File: src/rtl/shift_ram_ctrl.sv
// shift_ram_ctrl: valid/ready flow controller for the shift_ram_buffer_counter
// delay line. It primes the buffer with DEPTH words before presenting output.
// On flush it drains the stored words by shifting in zero words. It also tracks
// how many live words the buffer currently holds.
module shift_ram_ctrl #(
  parameter int WIDTH = 64,
  parameter int DEPTH = 256,
  parameter int LW    = $clog2(DEPTH + 1)
) (
  input  logic             clk,
  input  logic             rst_n,
  input  logic             in_valid,
  output logic             in_ready,
  input  logic [WIDTH-1:0] in_data,
  input  logic             flush,
  output logic             out_valid,
  input  logic             out_ready,
  output logic [WIDTH-1:0] out_data,
  output logic             buf_ce,
  output logic [WIDTH-1:0] buf_d,
  input  logic [WIDTH-1:0] buf_q,
  output logic [LW-1:0]    level,
  output logic             flush_done
);

  // gap counts pending alignment pushes, so it never needs to reach DEPTH
  localparam int GW = (DEPTH > 1) ? $clog2(DEPTH) : 1;
  localparam logic [LW-1:0] FULL = LW'(DEPTH);

  typedef enum logic [1:0] {IDLE, FILL, RUN, DRAIN} state_t;

  state_t          state_reg, state_next;
  logic [LW-1:0]   count_reg, count_next;
  logic [GW-1:0]   gap_reg, gap_next;
  logic            flush_done_reg, flush_done_next;
  logic            ce;

  // State, live-word count, alignment gap and the done pulse
  always_ff @(posedge clk or negedge rst_n) begin
    if (!rst_n) begin
      state_reg      <= IDLE;
      count_reg      <= '0;
      gap_reg        <= '0;
      flush_done_reg <= 1'b0;
    end else begin
      state_reg      <= state_next;
      count_reg      <= count_next;
      gap_reg        <= gap_next;
      flush_done_reg <= flush_done_next;
    end
  end

  // Next-state logic and handshake/strobe decode for each state
  always_comb begin
    state_next      = state_reg;
    count_next      = count_reg;
    gap_next        = gap_reg;
    flush_done_next = 1'b0;
    in_ready        = 1'b0;
    out_valid       = 1'b0;
    ce              = 1'b0;
    buf_d           = in_data;

    case (state_reg)
      IDLE: begin
        in_ready = ~flush;
        ce       = in_valid & ~flush;
        if (flush) begin
          flush_done_next = 1'b1;
        end else if (in_valid) begin
          count_next = LW'(1);
          state_next = FILL;
        end
      end

      FILL: begin
        in_ready = ~flush;
        ce       = in_valid & ~flush;
        if (flush) begin
          // Zero pushes still needed so the oldest live word reaches buf_q
          gap_next   = GW'(FULL - count_reg);
          state_next = DRAIN;
        end else if (in_valid) begin
          count_next = count_reg + 1'b1;
          if (count_reg == FULL - 1'b1) begin
            state_next = RUN;
          end
        end
      end

      RUN: begin
        // Push and pop are the same edge, so count holds at DEPTH
        out_valid = in_valid & ~flush;
        in_ready  = out_ready & ~flush;
        ce        = in_valid & out_ready & ~flush;
        if (flush) begin
          gap_next   = '0;
          state_next = DRAIN;
        end
      end

      DRAIN: begin
        buf_d = '0;
        if (gap_reg != '0) begin
          ce       = 1'b1;
          gap_next = gap_reg - 1'b1;
        end else begin
          // out_valid is independent of out_ready here
          out_valid = 1'b1;
          ce        = out_ready;
          if (out_ready) begin
            count_next = count_reg - 1'b1;
            if (count_reg == LW'(1)) begin
              state_next      = IDLE;
              flush_done_next = 1'b1;
            end
          end
        end
      end

      default: begin
        state_next = IDLE;
      end
    endcase
  end

  // Hold the buffer still while reset is asserted, whatever in_valid does
  assign buf_ce     = ce & rst_n;
  assign out_data   = buf_q;
  assign level      = count_reg;
  assign flush_done = flush_done_reg;

endmodule

File: config.mk
export PLATFORM = ihp-sg13g2
export DESIGN_NAME = shift_ram_ctrl
export DESIGN_NICKNAME = d
export VERILOG_FILES = /design/src/rtl/shift_ram_ctrl.sv
export SDC_FILE = /design/constraint.sdc
export NUM_CORES = 1
export LEC_CHECK = 0
export BUFFER_PORTS_ARGS = -buffer_cell sg13g2_buf_1
export CORE_UTILIZATION = 37
export CTS_CLUSTER_DIAMETER = 60
export DETAILED_ROUTE_END_ITERATION = 7
export PLACE_DENSITY_LB_ADDON = 0.05
export SLEW_MARGIN = 20
export SYNTH_ARGS = -nofsm -noshare
export SYNTH_HDL_FRONTEND = slang
export SYNTH_SLANG_ARGS = --single-unit
File: constraint.sdc
create_clock -name clk -period 1.65 [get_ports clk]
set_clock_uncertainty 0.2 [all_clocks]
set_input_delay 0.495 -clock clk [delete_from_list [all_inputs] [get_ports clk]]
set_output_delay 0.495 -clock clk [all_outputs]
set_load 0.03 [all_outputs]
==> impl_metrics.ini, run 1 <==
[hold_path]
hold_path_end = gap_reg[6]
min_path_cells = 2
min_from = gap_reg[6]
hold_path_class = reg -> reg

[critical_path]
critPathTopFamily = simple AND/OR/NAND/NOR gates
required_ns = 0.95
cp_cell_sequence = buf_1, nand2b_2, nor2_2, nor3_2, nor2b_2, buf_8
r2r_end = level[5]
cp.buffers_inverters = 2
r2r-start = state_reg[1]
critPathCaptureType = output pin
critPathArrivalTime_ns = 0.98
cpPeakStageDelay_ns = 0.14
rrSetupSlack_ns = 0.13
r2r_cells = 8
crit_slowest_cell = nand2b_2
worstSetupPathType = in -> out
crit_path_start_kind = input port
crit_fanout = 3

[yosys]
synth_area_per_cell_um2 = 11.4
yosysMostFrequentCell = buf_1
synth_area_leaders = dfrbpq_1 26%, and2_1 17%, buf_1 15%
syn-num-nets = 463
postSynthCellCount = 330
yosysUniqueCellTypes = 31
yosys.area.top_type_share = 0.261
synth_seq_cells = 20
synthFlopType = dfrbpq_1
yosysWarnings = 1
syn_area_mm2 = 0.00376
ys_seq_area_frac = 0.261
yosys-top-cells-count = 79 x buf_1, 70 x and2_1, 23 x o21ai_1, 20 x dfrbpq_1, 18 x nand2_1
synth_top_cell_by_area = dfrbpq_1

[global_routing]
antenna_found_initial = 0
grt_max_degree = 9
globalRoute.totalOverflow = 0
grtUsageTotal = 0.0798
grt_first_pass_wirelength_um = 16500
grt_pass1_vias = 2320

[clock_tree]
clk_latency_ns = 0.19
clk_pin_slew_ns = 0.04
cts_buffers = 5
cts.hold.buffers_added = 0
htree_levels = 2
clock_path_buffers = 2
cts_tree = built
clock_tree.root_cell = buf_4
cts.sinks = 20

[die]
tap_cells = 0
rows = 26
die_x_um = 136
die_area_mm2 = 0.0184
io_pins = 274
start_util = 0.381
die_h_um = 136
core-area_mm2 = 0.00986

[run]
max_cap_violations = 0

[placed_design]
pre_cts_slack_ns = -0.154
dpl_cell_area_mm2 = 0.00451
dp_hpwl_um = 9790
port_buffers = 145
place_congestion = 0.494

[cells_and_area]
fillers = 622
finalNetCount = 585
layout-area-overhead-vs-synth_pct = 28.7
diodes = 0
largest_reg_flops = 9
postLayoutCellArea_mm2 = 0.00484
drive_above_1_share = 0.191

[sta]
max_freq_mhz = 596
finalCriticalPeriod_ns = 1.68
post-route-period-util = 1.02
setup_slack_ns = -0.0281
hold_viol_final = 0
finalSetupTns_ns = -0.0414
max_slew_margin = 0.874
setup-violations-final = 2
drv_fanout = 0
rsz0062_at_grt = yes
drv_slew = 0
tightest_slew_ns = 0.315

[power_and_ir_drop]
finalPower_mw = 2.42
pwr_density_cell_mw_per_mm2 = 500
p_leak_nw = 337
peakVddDrop_v = 0.00673

[drt]
vias = 2473
drc = 0
finalWirelength_um = 11800
ant_nets = 0
drtIter0Drc = 125
firstDrtPassIters = 4
via_per_inst = 5.50
routedWlPerCell_um = 26.2

[status]
violations = setup timing
status = finished, violations left
-- what timing repair did --
item	CTS	global route
endpoints found under the setup margin	57	69
setup buffers	3	7
pin swaps	5	6
gates resized for setup	38	34
-- logic make-up (layout without fill, tap and decap cells) --
family / Yosys count / in the layout / share of synthesized area
AND/OR/NAND/NOR: 154 / 154 / 0.377
buffers and inverters: 95 / 215 / 0.195
AO/OA/AOI/OAI: 54 / 54 / 0.139
flip-flops: 20 / 20 / 0.261
XOR/XNOR: 6 / 6 / 0.0232
multiplexers: 1 / 1 / 0.00483
-- worst max-delay path by stage --
stage / to / cells past startpoint / slack [ns] / start
5_1_grt: out_valid / 4 / -0.07 / gap_reg[4]
4_1_cts: buf_ce / 6 / -0.05 / flush
2_1_floorplan: buf_ce / 5 / -0.003 / flush
3_3_place_gp: out_valid / 5 / -0.11 / in_valid
6_report: buf_ce / 6 / -0.03 / flush
3_5_place_dp: out_valid / 5 / -0.15 / in_valid
-- placed cells by master (no fill, tap or decap), types with 5 or more instances in the layout --
master | Yosys | final
nand2_1 | 18 | 18
buf_4 | 1 | 7
nor3_1 | 7 | 5
nor2_1 | 15 | 14
nor2b_1 | 10 | 9
o21ai_1 | 23 | 23
a22oi_1 | 14 | 14
nand3_1 | 7 | 7
inv_1 | 10 | 10
dfrbpq_2 | 0 | 6
nand2b_1 | 6 | 5
and2_1 | 70 | 70
dfrbpq_1 | 20 | 14
buf_1 | 79 | 137
a21oi_1 | 15 | 13
buf_2 | 2 | 57
-- metal layers --
metal	wire length, um	global-route usage
Metal2	5420	0.184
Metal3	6120	0.138
Metal4	248	0.00179
Metal5	0	0
-- final cells by class --
class                   instances  area, um2  share of cell area
inverters                      10       54.4              0.0113
flip-flops and latches         20        991               0.205
repair buffers                200       1630               0.338
multi-input cells             215       2080               0.431
clock buffers                   5       72.6              0.0150
-- worst min-delay path, stage by stage, from the launching register on --
cell      delay (ns)
dfrbpq_2        0.20
o21ai_1         0.04
nand2_1         0.04
-- where the power goes --
part	total (mW)	internal (mW)	switching (mW)
Sequential	0.959	0.852	0.107
Combinational	1.24	0.503	0.740
Clock	0.215	0.111	0.103
Total	2.42	1.47	0.950
-- stage by stage --
stage               cells  utilization  hold slack (ns)
CTS                   443        0.478            0.117
finish                450        0.491            0.109
global route          450        0.491            0.115
detailed placement    435        0.458            0.102
global placement      435        0.458            0.106
floorplan             330            -           0.0810
(Power assumes the default switching activity.)
==> run 2, diff against run 1 <==
Settings changed: GPL_TIMING_DRIVEN set to 1, REMOVE_ABC_BUFFERS set to 1.
==> run 2 against run 1 <==
Effect of this change: the run still ends with setup timing unresolved; cell area is 3.9% higher; total power is 2.9% higher; clock power is 4% higher; wire length is 32% higher; critical path type is now reg -> out; largest cell class unchanged.
==> impl_metrics.ini, run 2 (same netlist as run 1, synthesis figures left out) <==
[placed_design]
dp_hpwl_um = 13200
dp.cells = 433
port_buffers = 145
place_congestion = 0.532

[global_routing]
grt_pass1_vias = 2463
grt_first_pass_wirelength_um = 20200
globalRoute.totalOverflow = 0
grtUsageTotal = 0.105
antenna_found_initial = 0
grt_max_degree = 9

[drt]
drc = 0
vias = 2571
firstDrtPassIters = 4
ant_nets = 0
wl_metal3_um = 8410
finalWirelength_um = 15500
drtIter0Drc = 115
via_per_inst = 5.73
wl_metal2_um = 6010
wl_metal4_um = 304
routedWlPerCell_um = 34.6

[power_and_ir_drop]
p_switching_mw = 0.965
pwr_density_cell_mw_per_mm2 = 495
intPower_mw = 1.52
pwr-share-seq = 0.393
switching_share = 0.388
comb_power_share = 0.517
p_leak_nw = 334
peakVddDrop_v = 0.00520
pwr-share-clk = 0.090

[critical_path]
critPathCaptureType = output pin
crit_fanout = 3
critPathArrivalTime_ns = 1.00
worstSetupPathType = reg -> out
cpPeakStageDelay_ns = 0.25
crit_slowest_cell = nor4_2
critPathTopFamily = simple AND/OR/NAND/NOR gates
required_ns = 0.95
cp_cell_sequence = nor4_2, and2_1, a21o_1, buf_8
crit_path_start_kind = flop
cp.buffers_inverters = 1

[cells_and_area]
layout_common_cells = 125 x buf_1, 69 x and2_1, 41 x buf_2, 30 x buf_4, 23 x o21ai_1
layout-area-overhead-vs-synth_pct = 33.8
fillers = 602
post-route-util = 0.510
largest_reg_flops = 9
finalNetCount = 584
final_common_cell = buf_1
final_cells = 449
diodes = 0
drive_above_1_share = 0.216

[hold_path]
hold_path_class = reg -> reg

[die]
die_h_um = 136
die_x_um = 136
io_pins = 274
die_area_mm2 = 0.0184
start_util = 0.381
core-area_mm2 = 0.00986
rows = 26
tap_cells = 0

[clock_tree]
cts_tree = built
clk_latency_ns = 0.19
clk_pin_slew_ns = 0.04
clock_tree.root_cell = buf_4
htree_levels = 2
cts_buffers = 5
cts.sinks = 20
clock_path_buffers = 2

[sta]
max_slew_margin = 0.877
setup_slack_ns = -0.0408
drv_fanout = 0
hold_viol_final = 0
max_freq_mhz = 591
post-route-period-util = 1.02
rsz0062_at_grt = yes
tightest_slew_ns = 0.309
finalCriticalPeriod_ns = 1.69
finalSetupTns_ns = -0.0750
setup-violations-final = 2
drv_slew = 0
hold_ws_ns = 0.113

[status]
violations = setup timing
status = finished, violations left

[run]
max_cap_violations = 0
[run 2: worst register-to-register path: stages (launching register included)]
cell and delay, ns:
dfrbpq_2 0.19, nor4_2 0.25, a21oi_2 0.13, buf_1 0.09
buf_1 0.07, buf_1 0.06, buf_1 0.09, nor2b_2 0.11
buf_1 0.11, a221oi_1 0.04, a21oi_1 0.08
[run 2: what timing repair did]
item                       4_1_cts  5_1_grt
hold buffers                     0        0
pin swaps                        7        7
gates resized for setup         55       58
setup buffers                    8        5
setup endpoints to repair       51       56
[run 2: final timing paths]
| check | from | end | slack [ns] | cells after the start |
|---|---|---|---|---|
| setup reg to reg | gap_reg[4] | gap_reg[0] | 0.11 | 10 |
| max in group asynchronous | rst_n | flush_done | 0.39 | 3 |
| setup / recovery | gap_reg[4] | out_valid | -0.04 | 4 |
| hold reg to reg | gap_reg[7] | gap_reg[7] | 0.11 | 2 |
| hold / removal | gap_reg[7] | gap_reg[7] | 0.11 | 2 |
| min in group asynchronous | rst_n | level[7] | 0.55 | 2 |
[run 2: area by class of cell]
cell class | count | area, um2 | area share
clock buffers | 5 | 72.6 | 0.0144
inverters | 10 | 54.4 | 0.0108
multi-input cells | 215 | 2080 | 0.414
flip-flops and latches | 20 | 991 | 0.197
repair buffers | 199 | 1830 | 0.364
[run 2: layer usage]
| layer | share of wire | global-route usage | vias up |
|---|---|---|---|
| Metal2 | 0.39 | 0.200 | 1214 |
| Metal4 | 0.020 | 0.000767 | 16 |
| Metal1 | - | - | 1279 |
| Metal3 | 0.54 | 0.193 | 62 |
| Metal5 | 0.052 | 0.0215 | - |
[run 2: power by group through the flow]
stage	Clock [mW]	Sequential [mW]	Combinational, mW
finish	0.223	0.977	1.29
global route	0.248	0.992	1.40
CTS	0.231	0.976	1.18
detailed placement	0	0.977	1.10
global placement	0	0.979	1.10
floorplan	0	1.03	0.641
[run 2: metrics by stage]
step / cell area, um2 / setup slack, ns / power, mW
after floorplan: 3080 / -0.416 / 1.68
after CTS: 4740 / -0.0464 / 2.39
final: 5030 / -0.0408 / 2.49
after detailed placement: 4480 / -0.0795 / 2.08
after global routing: 5030 / -0.0974 / 2.64
after global placement: 4480 / -0.0751 / 2.08
==> run 3, diff against run 2 <==
Settings changed: SKIP_CTS_REPAIR_TIMING set to 1.
==> run 3 against run 2 <==
Effect of this change: the run still ends with setup timing unresolved; total power fell by 1.9%; critical path type unchanged; global-route usage decreased by 0.19 points; highest routed layer unchanged; via count decreased by 1.7%; sequential share of layout area up 0.63 points.
==> impl_metrics.ini, run 3 (same netlist as run 1, synthesis figures left out) <==
[status]
status = finished, violations left
violations = setup timing

[clock_tree]
clk_latency_ns = 0.19
cts_tree = built
cts_buffers = 5
clk_pin_slew_ns = 0.04
clock_tree.root_cell = buf_4
cts.sinks = 20
htree_levels = 2
clock_path_buffers = 2

[hold_path]
min_path_cells = 2
hold_path_class = reg -> reg

[placed_design]
dp.cells = 433
place_congestion = 0.532
dpl_cell_area_mm2 = 0.00448
port_buffers = 145
dp_hpwl_um = 13200

[sta]
drv_fanout = 0
setup_slack_ns = -0.0232
max_slew_margin = 0.875
rsz0062_at_grt = yes
setup-violations-final = 9
post-route-period-util = 1.01
drv_slew = 0
finalCriticalPeriod_ns = 1.67
max_freq_mhz = 598
tightest_slew_ns = 0.314
hold_viol_final = 0
finalSetupTns_ns = -0.0902

[drt]
wl_metal2_um = 5940
vias = 2527
routedWlPerCell_um = 34.2
drc = 0
via_per_inst = 5.64
firstDrtPassIters = 4
wl_metal4_um = 276
drtIter0Drc = 98
finalWirelength_um = 15300
wl_metal3_um = 8300
ant_nets = 0

[global_routing]
grt_max_degree = 9
globalRoute.totalOverflow = 0
grtUsageTotal = 0.103
grt_pass1_vias = 2386
grt_first_pass_wirelength_um = 19700
antenna_found_initial = 0

[cells_and_area]
layout-area-overhead-vs-synth_pct = 29.9
fillers = 620
drive_above_1_share = 0.212
largest_reg_flops = 9
layout_common_cells = 126 x buf_1, 70 x and2_1, 61 x buf_2, 23 x o21ai_1, 18 x nand2_1
final_cells = 448
postLayoutCellArea_mm2 = 0.00488
diodes = 0
final_common_cell = buf_1
finalNetCount = 583
post-route-util = 0.495

[critical_path]
critPathCaptureType = output pin
crit_slowest_cell = dfrbpq_2
required_ns = 0.95
crit_fanout = 3
crit_path_start_kind = flop
cpPeakStageDelay_ns = 0.20
cp_cell_sequence = nor4_2, buf_2, and2_1, a21o_1, buf_8
r2r_cells = 9
critPathArrivalTime_ns = 0.98
rrSetupSlack_ns = 0.14
worstSetupPathType = reg -> out

[die]
rows = 26
die_x_um = 136
core-area_mm2 = 0.00986
die_h_um = 136
io_pins = 274
die_area_mm2 = 0.0184
tap_cells = 0
start_util = 0.381

[power_and_ir_drop]
intPower_mw = 1.48
peakVddDrop_v = 0.0140
pwr-share-clk = 0.093
p_leak_nw = 337
pwr_density_cell_mw_per_mm2 = 500
pwr-share-seq = 0.400
p_switching_mw = 0.956
switching_share = 0.392
comb_power_share = 0.507
finalPower_mw = 2.44

[run]
max_cap_violations = 0
[run 3: layout make-up]
type                       count  area [um2]  share of cell area
clock buffer                   5        72.6              0.0149
multi-input combinational    215        2070               0.425
timing repair buffer         198        1690               0.345
sequential                    20         992               0.203
inverter                      10        56.2              0.0115
[run 3: power groups by stage]
| stage | clock, mW | sequential, mW | combinational (mW) |
|---|---|---|---|
| final | 0.226 | 0.977 | 1.24 |
| after global routing | 0.248 | 0.994 | 1.34 |
| after CTS | 0.231 | 0.971 | 1.10 |
| after detailed placement | 0 | 0.977 | 1.10 |
| after global placement | 0 | 0.979 | 1.10 |
| after floorplan | 0 | 1.03 | 0.641 |
[run 3: per-layer routing]
metal / share of wire / global-route usage / up-vias
Metal4: 0.018 / 0.000767 / 16
Metal2: 0.39 / 0.193 / 1184
Metal5: 0.053 / 0.0215 / -
Metal3: 0.54 / 0.192 / 49
Metal1: - / - / 1278
[run 3: final timing paths]
path,start,endpoint
worst min-delay path,gap_reg[2],gap_reg[2]
worst max register to register,gap_reg[3],gap_reg[3]
worst max-delay path,gap_reg[3],out_valid
min in group asynchronous,rst_n,level[7]
worst min register to register,gap_reg[2],gap_reg[2]
max in group asynchronous,rst_n,flush_done
[run 3: worst max-delay path, delay by kind of cell, from the launching register on]
kind	cells	cell delay (ns)
AO/OA/AOI/OAI	1	0.13
buffers and inverters	2	0.22
flip-flops	1	0.20
AND/OR/NAND/NOR	2	0.25
[run 3: per-stage QoR]
step | hold WS, ns | worst slack (ns)
3_5_place_dp | 0.106 | -0.0795
4_1_cts | 0.120 | -0.153
3_3_place_gp | 0.116 | -0.0751
2_1_floorplan | 0.0810 | -0.416
6_report | 0.117 | -0.0232
5_1_grt | 0.134 | -0.0832
